**src/rtl/bra_jump_adder.sv**
```systemverilog
// rtl/bra_jump_adder.sv - fetch-stage next-PC generator (sequential / branch / jump)
//
// Selects the next instruction address from PC+4, a PC-relative branch
// target, or a region-relative jump target, and registers the result.
//
// Ports:
//   clk          rising-edge clock
//   rst_n        asynchronous active-low reset; clears Out
//   Op_code_in   [17] branch flag, [16] reserved, [15] jump flag, [14:0] immediate
//   bra_out_bit  branch condition from the compare unit (1 = taken)
//   Address      current PC
//   Out          registered next PC
module bra_jump_adder #(
  parameter int ADDR_W = 32,
  parameter int OFF_W  = 15
) (
  input  logic              clk,
  input  logic              rst_n,
  input  logic [17:0]       Op_code_in,
  input  logic              bra_out_bit,
  input  logic [ADDR_W-1:0] Address,
  output logic [ADDR_W-1:0] Out
);

  logic              w_jump;
  logic              w_branch;
  logic [OFF_W-1:0]  w_imm;
  logic [ADDR_W-1:0] w_seq;
  logic [ADDR_W-1:0] w_boff;
  logic [ADDR_W-1:0] w_btgt;
  logic [ADDR_W-1:0] w_jtgt;
  logic [ADDR_W-1:0] w_next;
  logic [ADDR_W-1:0] r_out;

  assign w_jump   = Op_code_in[15];
  assign w_branch = Op_code_in[17];
  assign w_imm    = Op_code_in[OFF_W-1:0];

  assign w_seq  = Address + ADDR_W'(4);
  // Word offset: sign-extend the immediate, then scale to bytes.
  assign w_boff = {{(ADDR_W-OFF_W-2){w_imm[OFF_W-1]}}, w_imm, 2'b00};
  assign w_btgt = w_seq + w_boff;
  // Jump stays inside the 128 KiB region of the sequential address.
  assign w_jtgt = {w_seq[ADDR_W-1:OFF_W+2], w_imm, 2'b00};

  // The jump flag is tested first so bra_out_bit is never consulted for
  // jumps; an unknown condition bit cannot leak into the jump result.
  always_comb begin
    w_next = w_seq;
    if (w_jump) begin
      w_next = w_jtgt;
    end else if (w_branch) begin
      if (bra_out_bit) begin
        w_next = w_btgt;
      end
    end
  end

  always_ff @(posedge clk or negedge rst_n) begin
    if (!rst_n) begin
      r_out <= '0;
    end else begin
      r_out <= w_next;
    end
  end

  assign Out = r_out;

endmodule

```
**config.mk**
```make
export PLATFORM = ihp-sg13g2
export DESIGN_NAME = bra_jump_adder
export DESIGN_NICKNAME = d
export VERILOG_FILES = /design/src/rtl/bra_jump_adder.sv
export SDC_FILE = /design/constraint.sdc
export NUM_CORES = 1
export LEC_CHECK = 0
export BUFFER_PORTS_ARGS = -buffer_cell sg13g2_buf_4
export CAP_MARGIN = 20
export CELL_PAD_IN_SITES_DETAIL_PLACEMENT = 0
export CELL_PAD_IN_SITES_GLOBAL_PLACEMENT = 1
export CORE_MARGIN = 17
export CORE_UTILIZATION = 47
export CTS_BUF_LIST = sg13g2_buf_4 sg13g2_buf_8 sg13g2_buf_16
export DETAILED_ROUTE_END_ITERATION = 7
export MAX_ROUTING_LAYER = Metal4
export PLACE_DENSITY_LB_ADDON = 0.25
export SYNTH_ARGS = -nofsm -noshare
export SYNTH_HDL_FRONTEND = slang
export SYNTH_SLANG_ARGS = --single-unit
```
**constraint.sdc**
```tcl
create_clock -name clk -period 3.72 [get_ports clk]
set_clock_uncertainty 0.05 [all_clocks]
set_input_delay 0.372 -clock clk [delete_from_list [all_inputs] [get_ports clk]]
set_output_delay 0.372 -clock clk [all_outputs]
set_load 0.01 [all_outputs]
```
======== Yosys cells after proc, flatten, opt, wreduce, memory -nomap -nowiden ========
Cells that the tools add are included.
storage, ports and cells
  logic and storage cells ................. 6
  input bits .............................. 53
  register bits ........................... 32
operators by class
  mux-type cells .......................... 3
  add/sub/neg operators ................... 2
operator list
  cell                                           number
  two-way mux 32 bit                             3
  adder 32 x 3 -> 32 bit, second input constant  1
  adder 32 bit                                   1

======== Longest topological paths before layout ========
Gate-level depths: netlist of the first run.
  depth in word-level cells ............... 5
  depth in mapped cells ................... 17

======== Least setup slack after synthesis of the first run ========
No wires, ideal clock.
  path kind ............................... in2reg
  from .................................... input port Address[7]
  to ...................................... register r_out[29], in the netlist Out[29]
  buffers on the path ..................... 4
  path slack .............................. 1.255 ns
  stages on the path ...................... 16
  arrival time ............................ 2.292 ns
  library setup time ...................... 0.124 ns
  cells stage by stage .................... buf_8 -> nand3_1 -> buf_4 -> nor4_2 -> and3_1 -> buf_2 -> and2_1 -> xnor2_1 -> or2_1 -> buf_1 -> nor4_1 -> nand3_1 -> o21ai_1 -> a21oi_1 -> a21o_1 -> xnor2_1
on the way
  word-level cells in the longest chain between the ends .. 5
RTL lines
  what                        line  text
  start, declared             21    input logic [ADDR_W-1:0] Address,
  adder 32 x 3 -> 32 bit (*)  39    assign w_seq = Address + ADDR_W'(4);
  adder 32 bit                42    assign w_btgt = w_seq + w_boff;
  two-way mux 32 bit          53    if (bra_out_bit) begin
  two-way mux 32 bit          52    end else if (w_branch) begin
  two-way mux 32 bit (*)      50    if (w_jump) begin
  named net w_next[29]        32    logic [ADDR_W-1:0] w_next;
  end signal, assigned        63    r_out <= w_next;
  end, declared               33    logic [ADDR_W-1:0] r_out;
Mark *: on every way through the listed nets, which the timed path passes. The rest lies on a longest branch.

======== Worst setup path in the final report of the first run ========
  from .................................... input port Address[4]
  to ...................................... register r_out[31], in the netlist Out[31]
The elaborated chain is that of the path after synthesis.

==> impl_summary.md, run 1 <==
Outcome
The flow ran to the end, and the final reports show no timing, DRC or antenna violations.

CTS
Buffers inserted during clock tree synthesis total 9. For this design, the CTS-stage hold fixing added 0 buffers. The number of gates given a new drive strength after cts is 0. The maximum number of buffers from clock root to sink is 2. The number of clock sinks seen by CTS is 32.

The total setup buffers inserted after CTS is 0. In this run the clock root is driven by a sg13g2_buf_4. TritonCTS built the clock tree. The clock slew at the register clock pins of the worst setup and hold paths is 0.04 ns. The number of H-tree levels is 3.

Synth
The most repeated cell in the gate-level netlist after synthesis is sg13g2_o21ai_1. In this run the cell area of the synthesized design comes to 7272 um^2. The number of nets in the synthesized netlist is approximately 660. For this run, the register share of the synthesized area comes to 0.2156. The register bit count reported by yosys is 32.

The predominant post-synthesis flop cell is sg13g2_dfrbpq_1. For this run, the number of Yosys warnings is 1. The count of mapped cells out of synthesis is just over 600. The cell taking the most area after synthesis is sg13g2_dfrbpq_1. In the post-synthesis netlist, the biggest area contributors are sg13g2_dfrbpq_1, sg13g2_o21ai_1, sg13g2_xnor2_1.

The average instance in the mapped netlist occupies 11.94 um^2. The synthesized netlist contains 33 unique library cells. The commonest cells after synthesis are sg13g2_o21ai_1, sg13g2_nor2_1, sg13g2_nand2_1.

The top cell type's share of synthesized area is 0.2156.

STA
Summed over all failing endpoints, the final setup total negative slack is 0 ns. The worst path setup slack after routing is approximately 0.92 ns. The clock period minus final worst setup slack is 2.796 ns. Setup violations remaining at the end of the flow were counted as 0. The achievable clock frequency is 357.6 MHz. The final count of pins violating max slew was 0. Headroom to the max-slew limit came out at 0.8564. Setup repair after global routing left no endpoint under its margin.

At the pin with the least slew margin, the transition time is 0.3601 ns. In the finished design, the share of the clock period the worst path needs comes to 0.7517. The max-fanout violation count came to 0. The total count of hold-check failures in the final report is 0.

Cells and area
In the final layout, the share of cells above drive strength 1 is 0.1512. In the final layout, the multi-input gates occupy just under 5000 um^2. The area taken by flip-flops and latches is about 1600 um^2. Once layout is done, the placed cells without fillers occupy between 8000 and 9000 um^2. The flip-flop count of the largest register after layout is 32. The number of antenna diodes in the final layout is 0. The number of nets at the end of the flow is between 700 and 800. The layout filler cell count is 892. The growth of design area from synthesis to finish is 14.80%. The utilization after layout is 0.5573.

Routing
The length of routed Metal3 wiring is approximately 7000 um. Before antenna repair, the detailed router went through 5 iterations. Dividing the detail-routed wire length by the instance count gives about 24 um. Dividing the detail-routed via count by the number of cells gives around 6.5. After detailed routing, the number of remaining DRC violations is 0. In this run the remaining antenna-violating nets after routing total 0. For this block, wires on Metal2 add up to around 8500 um. The uppermost metal layer occupied by signal nets is Metal4.

In this run, the number of DRC markers left after iteration 0 of detailed routing was roughly 360. Across all layers, the routed design uses between 4000 and 5000 vias. The routed wire length is approximately 16000 um.

The Metal4 wirelength from detailed routing is 546 um.

Critical path
The kind of critical path is in2reg. The critical path contains buffers and inverters numbering 2 combined. The critical path data arrival time is about 2.9 ns.

The sort of element at the start of the critical path is an input pin. Along the worst path, the maximum fanout reaches 7. For the worst setup path, the data required time is roughly 3.8 ns. The cell with the biggest individual delay on the critical path is sg13g2_nand4_1.

The critical path's top delay family is simple AND/OR/NAND/NOR gates. Walking the worst path, the cells encountered are buf_4 > and3_1 > buf_1 > nand3_1 > nor4_2 > nand2_1 > nor2_2 > nand4_1 > nor2_2 > o21ai_1 > nor3_2 > nand2_1 > mux2_1 > xnor2_1. The nature of the critical path endpoint is a flop. The largest single stage delay on the critical path is between 0.3 and 0.4 ns.

Global route
The number of antenna violations at the first check in global routing is 0. The number of global-route vias before repair is between 4000 and 5000. The global-route wire length before repair is 25710 um.

The overflow left after global routing is 0. The global routing usage summed across all routing layers is 0.1201. Entering global routing, the biggest net connects 9 pins.

Pwr
The standby leakage power is between 400 and 500 nW. The relative contribution of combinational cells to total power is 0.298. Of the total power, registers draw 0.520.

Of the total power, the clock network draws 0.182. For this design the total switching power over the nets is around 240 uW. The maximum resistive drop on vdd is 1.839 mV.

The internal power of the cells is about 700 uW. Of the total power, the share spent switching nets is 0.2532. The power density over the cells is roughly 110 nW/um^2. The design draws around 940 uW.

Placement
The placed instance area is 8217 um^2. The pre-CTS setup slack is 0.7177 ns. The congestion estimate from routability-driven global placement came to 0.5863. Port buffering added 83 buffers.

The placed wire-length estimate is approximately 13000 um.

Flow run
Max-cap violations in this run came to 0.

Die
The floorplan step set the die width to around 160 um. The initial core utilization is 0.4855. The number of tap cells inserted is 0. The die covers 25090 um^2.

From bottom edge to top edge, the die measures 158.4 um. The floorplan has 32 rows. The floorplan step defined a core boundary enclosing 14980 um^2. During I/O placement, the number of pins put on the boundary was 85.

Min path
The class of the tightest hold or removal check is in2reg.
## worst paths after layout
kind	from	to	depth (start not counted)
max in group asynchronous	rst_n	Out[6]	3
hold / removal	Address[30]	Out[30]	2
min in group asynchronous	rst_n	Out[21]	1
setup / recovery	Address[4]	Out[31]	14
## metal layers
layer	vias to the layer above	global-route usage
Metal1	2283	-
Metal2	2004	0.2241
Metal3	124	0.1326
Metal4	0	0
Metal5	-	-
## power by group through the flow
stage / clock network [mW] / logic (mW) / registers, mW
finish: 0.171 / 0.281 / 0.491
global route: 0.192 / 0.311 / 0.492
CTS: 0.176 / 0.282 / 0.491
detailed placement: 0 / 0.281 / 0.495
global placement: 0 / 0.275 / 0.494
floorplan: 0 / 0.174 / 0.500
## stage by stage
step / instances / hold WS [ns]
final: 681 / 0.2472
after floorplan: 609 / 0.4006
after global placement: 672 / 0.4744
after global routing: 681 / 0.2248
after CTS: 681 / 0.2363
after detailed placement: 672 / 0.4746
## placed cells by master (no fill, tap or decap)
cell | netlist | final
sg13g2_and3_1 | 10 | 10
sg13g2_nand3_1 | 26 | 26
sg13g2_a21oi_2 | 2 | 2
sg13g2_nand4_1 | 9 | 9
sg13g2_nor2_2 | 3 | 3
sg13g2_or3_1 | 2 | 2
sg13g2_nor2b_1 | 11 | 11
sg13g2_a22oi_1 | 25 | 25
sg13g2_nand2_1 | 52 | 52
sg13g2_xor2_1 | 8 | 8
sg13g2_buf_4 | 5 | 92
sg13g2_a21o_1 | 11 | 11
sg13g2_nor3_2 | 3 | 3
sg13g2_o21ai_1 | 69 | 69
sg13g2_xnor2_1 | 32 | 32
sg13g2_dfrbpq_1 | 32 | 32
sg13g2_a221oi_1 | 10 | 10
sg13g2_nand3b_1 | 1 | 1
sg13g2_nand2b_1 | 7 | 7
sg13g2_or4_1 | 3 | 3
sg13g2_a21oi_1 | 48 | 48
sg13g2_nor3_1 | 19 | 19
sg13g2_and4_1 | 3 | 3
sg13g2_and2_1 | 23 | 23
sg13g2_or2_1 | 10 | 10
sg13g2_mux2_1 | 24 | 24
sg13g2_nor4_2 | 3 | 3
sg13g2_inv_1 | 27 | 27
sg13g2_nor2_1 | 58 | 58
sg13g2_buf_1 | 49 | 45
sg13g2_nor4_1 | 13 | 13
## kinds of logic (layout without fill, tap and decap cells)
family / count (synthesis) / after routing / share of synthesized area
compound gates: 165 / 165 / 0.2264
xor+xnor: 40 / 40 / 0.07985
buf+inv: 92 / 164 / 0.1008
flops: 32 / 32 / 0.2156
mux: 24 / 24 / 0.05989
simple gates: 256 / 256 / 0.3174
## final cells by class
type                            instances  share of cell area
Sequential cell                        32              0.1878
Timing Repair Buffer                  128              0.1834
Clock buffer                            9             0.01565
Inverter                               27             0.01760
Multi-Input combinational cell        485              0.5955
(Power assumes the default switching activity.)
==> run 2, diff against run 1 <==
--- a/config.mk
+++ b/config.mk
@@ -10,7 +10,7 @@
 export CELL_PAD_IN_SITES_DETAIL_PLACEMENT = 0
 export CELL_PAD_IN_SITES_GLOBAL_PLACEMENT = 1
 export CORE_MARGIN = 17
-export CORE_UTILIZATION = 47
+export CORE_UTILIZATION = 40
 export CTS_BUF_LIST = sg13g2_buf_4 sg13g2_buf_8 sg13g2_buf_16
 export DETAILED_ROUTE_END_ITERATION = 7
 export MAX_ROUTING_LAYER = Metal4
==> constraint.sdc (replaced) <==
create_clock -name clk -period 2.5 [get_ports clk]
set_clock_uncertainty 0.05 [all_clocks]
set_input_delay 0.25 -clock clk [delete_from_list [all_inputs] [get_ports clk]]
set_output_delay 0.25 -clock clk [all_outputs]
set_load 0.01 [all_outputs]
==> run 2 against run 1 <==
Utilization decreased by 6.6 points. Sequential share of layout area down 0.82 points. Via count is 3.5% higher. Final cell count is 6.3% higher. Clock power is 51% higher. Hold slack lost 0.12 ns. Combinational power grew 58%. Non-clock buffer count grew 43. Cell area grew 4.6%. Clock-buffer cell count did not move. Flip-flop and latch count is the same. Die area is 14% higher.
==> impl_summary.md, run 2 (same netlist as run 1, synthesis figures left out) <==
STA
Setup violations remaining at the end of the flow were counted as 0. The final count of pins violating max slew came to 0. At the pin with the least slew margin, the transition time is 0.3044 ns.

The total count of hold-check failures in the final report was 0. Setup repair after global routing left no endpoint under its margin. In this run the tightest slew margin relative to its limit is 0.8786. The share of the clock period used by the worst path is 0.9124.

The clock period minus final worst setup slack is approximately 2.3 ns. The achievable clock frequency is roughly 440 MHz. The worst hold-check slack is around 0.12 ns. The max-fanout violation count is 0.

CTS
Post-CTS repair changed the size of 0 cells. The TritonCTS clock tree is done. After clock tree synthesis, the clock-pin slew on the worst setup and hold paths is 0.04 ns. The number of buffers added by the clock tree synthesis step is 9. The H-tree was split into 3 levels. The number of clock sinks seen by CTS is 32. After clock tree synthesis, the flow added hold-fix buffers numbering 0. The clock passes through at most 2 buffers.

The total setup buffers inserted after CTS is 0. In this run the clock root is driven by a sg13g2_buf_4.

Pwr
The power density over the cells is around 160 nW/um^2. Summing internal, switching and leakage power gives 1.430 mW. The analysis attributes to cell leakage a power of 605.9 nW. The maximum resistive drop on vdd is 7.318 mV.

Global route
The number of antenna violations at the first check in global routing is 0. The number of global-route vias before repair was approximately 4500. The global-route wire length before repair is approximately 28000 um.

Global routing finished with a remaining overflow of 0. The global routing usage summed across all routing layers is 0.1144. The largest net degree at the start of global routing is 9.

Placement
The count of port buffers added during placement is 83. The placed wire-length estimate is ~14000 um. The placed instance area is roughly 8600 um^2. At the end of routability-driven placement, the weighted congestion stood at around 0.59.

Die
For this design the top-level I/O count stands at 85. After floorplanning, the core was divided into 35 placement rows. The total die area is ~29000 um^2. The die boundary width is approximately 170 um. The floorplan step set the die height to approximately 170 um.

The number of tap cells inserted is 0. The initial core utilization is 0.4090. The region available for standard cell placement spans around 18000 um^2.

Routing
The detailed router placed 4566 vias in this run. After detailed routing, the total wire length is ~17000 um. The mean routed wirelength per cell is between 20 and 25 um. The post-detailed-route DRC marker count is 0.

Once detail routing completed, the nets flagged for antenna violations numbered 0. Dividing the detail-routed via count by the number of cells gives roughly 6.3. The number of iterations in the first detailed-routing pass is 4. The DRC violation total after the first TritonRoute iteration is roughly 290.

Critical path
The critical path's top delay family is simple AND/OR/NAND/NOR gates. For this run, the slowest stage of the critical path takes roughly 0.26 ns. The critical path goes through buf_4 > buf_1 > and3_1 > nand3_1 > nor4_2 > nand2_1 > nor2_2 > nand4_1 > buf_1 > nor2_2 > o21ai_1 > nor3_2 > nand2_1 > mux2_1 > xnor2_1. Together, buffers and inverters on the worst path number 3. The biggest fanout along the worst timing path is 8. STA puts the critical path data required time at approximately 2.6 ns.

The critical path is of the in2reg type. STA classifies the critical path endpoint as a flop. STA classifies the critical path startpoint as an input pin.

Among all stages on the critical path, the largest delay is contributed by sg13g2_nor4_2. For the worst setup path, the data arrival time is roughly 2.3 ns.

Cells and area
The register with the most flip-flops in the layout has 32 of them. After routing the design area is around 8700 um^2. The most frequent standard cell in the layout excluding fill and tap cells is sg13g2_buf_4. The antenna diode instance count is 0. In the layout the commonest cells are sg13g2_buf_4, sg13g2_buf_1, sg13g2_o21ai_1. The growth of design area from synthesis to finish is 20.06%. The number of nets at the end of the flow is 779. The utilization after layout is 0.4910. In the final layout, the multi-input gates occupy between 4000 and 5000 um^2. The layout filler cell count is about 1100. The area taken by flip-flops and latches is about 1600 um^2. The share of layout cells above drive strength 1 is 0.1561.

Min path
The tightest min-delay check is of the in2reg type.

Flow run
Max-cap violations in this run came to 0.

Outcome
The flow ran to the end, and the final reports show no timing, DRC or antenna violations.
==> run 2: layout make-up <==
class | count | share of cell area
inverter | 27 | 0.01683
timing repair buffer | 171 | 0.2192
sequential | 32 | 0.1796
clock buffer | 9 | 0.01496
multi-input combinational | 485 | 0.5694
==> run 2: stage by stage <==
stage | TNS (ns) | std cells | worst slack, ns
2_1_floorplan | 0 | 609 | 0.1565
3_3_place_gp | 0 | 712 | 0.06724
3_5_place_dp | -0.006619 | 712 | -0.006619
4_1_cts | 0 | 721 | 0.2375
5_1_grt | 0 | 724 | 0.01159
6_report | 0 | 724 | 0.2191
==> run 2: power by group <==
group,internal (mW),total (mW),switching [mW]
combinational,0.211,0.443,0.232
clock,0.131,0.258,0.126
sequential,0.722,0.729,0.00722
total,1.06,1.43,0.366
==> run 2: routing by layer <==
metal,GRT usage,share of wire,up-vias,wire (um)
Metal1,-,-,2370,-
Metal2,0.2155,0.54,2050,9265
Metal3,0.1246,0.43,146,7335
Metal4,0.0001598,0.037,0,637
Metal5,-,0,-,0
==> run 2: path summary, 6_finish.rpt <==
kind                       endpoint   startpoint  slack (ns)  cells past startpoint
max in group asynchronous    Out[6]        rst_n        1.68                      3
min                         Out[31]  Address[31]        0.12                      2
max                         Out[31]   Address[6]        0.22                     15
min in group asynchronous   Out[24]        rst_n        0.16                      1
==> run 3, diff against run 2 <==
--- a/config.mk
+++ b/config.mk
@@ -15,6 +15,7 @@
 export DETAILED_ROUTE_END_ITERATION = 7
 export MAX_ROUTING_LAYER = Metal4
 export PLACE_DENSITY_LB_ADDON = 0.25
+export RECOVER_POWER = 50
 export SYNTH_ARGS = -nofsm -noshare
 export SYNTH_HDL_FRONTEND = slang
 export SYNTH_SLANG_ARGS = --single-unit
==> run 3 against run 2 <==
Wire length decreased by 0.16%. Total power decreased by 0.74%. Critical endpoint unchanged. Flip-flop and latch count unchanged. Clock power about the same. Sequential power about the same. Clock-buffer cell count unchanged. Non-clock buffer count unchanged. Largest cell class unchanged.
==> impl_summary.md, run 3 (same netlist as run 1, synthesis figures left out) <==
Die
The number of tap cells inserted is 0. From bottom edge to top edge, the die measures 168.8 um. During I/O placement, the number of pins put on the boundary was between 80 and 90. The die is around 170 um wide. The core area is 17780 um^2.

The die covers roughly 29000 um^2. The count of standard-cell rows is 35. The initial core utilization is 0.4090.

Pwr
The standby leakage power is between 600 and 700 nW. The power density over the cells is around 160 nW/um^2. The worst-case IR drop observed on VDD is about 7.3 mV.

Critical path
The biggest fanout along the worst timing path is 8. The worst setup path is of the in2reg kind. STA classifies the critical path startpoint as an input pin.

The required time at the worst-slack endpoint is 2.56 ns. The highest cell delay on the worst timing path is roughly 0.26 ns. The worst path buffer plus inverter count is 3. The signal on the critical path passes through buf_4 > buf_1 > and3_1 > nand3_1 > nor4_2 > nand2_1 > nor2_2 > nand4_1 > buf_1 > nor2_2 > o21ai_1 > nor3_2 > nand2_1 > mux2_1 > xnor2_1.

STA puts the critical path data arrival time at around 2.3 ns. Counting buffers and inverters, the worst setup path is 15 cells deep. The critical path's top delay family is simple AND/OR/NAND/NOR gates.

The nature of the critical path endpoint is a flop. The cell with the biggest individual delay on the critical path is sg13g2_nor4_2.

STA
The max-fanout violation count is 0. In the final timing run, aggregate negative setup slack is 0 ns. The achievable clock frequency is 437.2 MHz. The clock period minus final worst setup slack is 2.287 ns. The final count of pins violating max slew came to 0. Setup repair after global routing left no endpoint under its margin. The total count of hold-check failures in the final report is 0.

Dividing the final minimum period by the clock period gives 0.9148. The number of failing setup endpoints in the final timing report is 0. After layout, the worst setup slack is about 0.21 ns.

The headroom to the max-slew limit is 0.8786. At the pin with the least slew margin, the transition time is between 0.3 and 0.4 ns.

Cells and area
The layout filler cell count is 1127. The number of nets at the end of the flow is about 780. The antenna diode instance count is 0. The area growth from synthesis to layout is 19.56%. The utilization after layout is 0.4890. In the final layout, the multi-input gates occupy approximately 5000 um^2. The register with the most flip-flops in the layout has 32 of them. The final design instance area without fill is between 8000 and 9000 um^2. Across the whole layout, storage elements account for about 1600 um^2. The library cell used most frequently in the layout, excluding fill and tap cells, is sg13g2_buf_1. Of the cells placed in the final design, the portion with a size suffix greater than 1 is 0.1229.

Leaving out fill and tap cells, the most frequent cells in the layout are sg13g2_buf_1, sg13g2_buf_4, sg13g2_o21ai_1. The count of cells in the finished layout, fillers not included, comes to 724.

Routing
In this run the remaining antenna-violating nets after routing total 0. After the first detailed-routing iteration, the DRC count stood at approximately 330. The average via count per standard cell is about 6.3. The number of vias in the routed layout is between 4000 and 5000. After detailed routing, the average wire length per cell comes to 23.77 um.

Wires add up to 17210 um. The post-detailed-route DRC marker count is 0. The number of iterations in the first detailed-routing pass is 4.

CTS
In this run, CTS created clock tree buffers numbering 9. The clock slew at the register clock pins of the worst setup and hold paths is 0.04 ns. Clock tree synthesis selected as its root buffer the cell sg13g2_buf_4. In this run, post-CTS hold repair placed 0 buffers. CTS saw 32 sinks. The longest clock path from root to sink contains 2 buffers.

Post-CTS repair changed the size of 0 cells. Once the clock tree was built, the setup fixing pass inserted 0 buffers. The TritonCTS clock tree is done.

In this run the number of H-tree levels came out at 3.

Placement
In this run the cell area measured after placement is ~8600 um^2. The count of port buffers added during placement is 83. The placed wire-length estimate is approximately 14000 um.

Including well taps, the total number of placed cells is 712. The global placement routability congestion is roughly 0.59. The pre-CTS setup slack is -0.006619 ns.

Min path
The cell depth of the worst hold path is 2. The worst hold path belongs to the class in2reg.

Outcome
The flow ran to the end, and the final reports show no timing, DRC or antenna violations.

Global route
The largest net degree at the start of global routing is 9. The number of global-route vias before repair is between 4000 and 5000. The number of antenna violations at the first check in global routing is 0. The total overflow left after global routing is 0. The global routing usage summed across all routing layers is 0.1144. The global-route wire length before repair is around 28000 um.

Flow run
The number of maximum-capacitance violations is 0.
-- run 3: cell types whose count changed in the layout (fill, tap and decap cells not counted), sizes merged --
cell and delta:
dlygate4sd2 +19, buf -19
-- run 3: per-layer routing --
metal	routed length, um	up-vias	part of all wire	global-route usage
Metal1	-	2370	-	-
Metal2	9181	2061	0.53	0.2155
Metal3	7330	158	0.43	0.1246
Metal4	699	0	0.041	0.0001598
Metal5	0	-	0	-
-- run 3: power breakdown --
part	internal [mW]	switching, mW	total [mW]
clock network	0.131	0.126	0.258
registers	0.722	0.00513	0.727
logic	0.203	0.232	0.435
-- run 3: cell type report --
cell class | instances | area share
multi-input cells | 485 | 0.5718
repair buffers | 171 | 0.2160
flip-flops and latches | 32 | 0.1803
inverters | 27 | 0.01690
clock buffers | 9 | 0.01503
-- run 3: worst paths after layout --
kind	from	to	slack, ns
max in group asynchronous	rst_n	Out[6]	1.61
worst max-delay path	Address[6]	Out[31]	0.21
worst min-delay path	Address[31]	Out[31]	0.12
min in group asynchronous	rst_n	Out[24]	0.23
-- run 3: metrics by stage --
stage          power, mW  hold slack, ns
6_report           1.420          0.1243
5_1_grt            1.505         0.09580
4_1_cts            1.443          0.1089
3_5_place_dp       1.178          0.3547
3_3_place_gp       1.168          0.3528
2_1_floorplan      1.003          0.2786
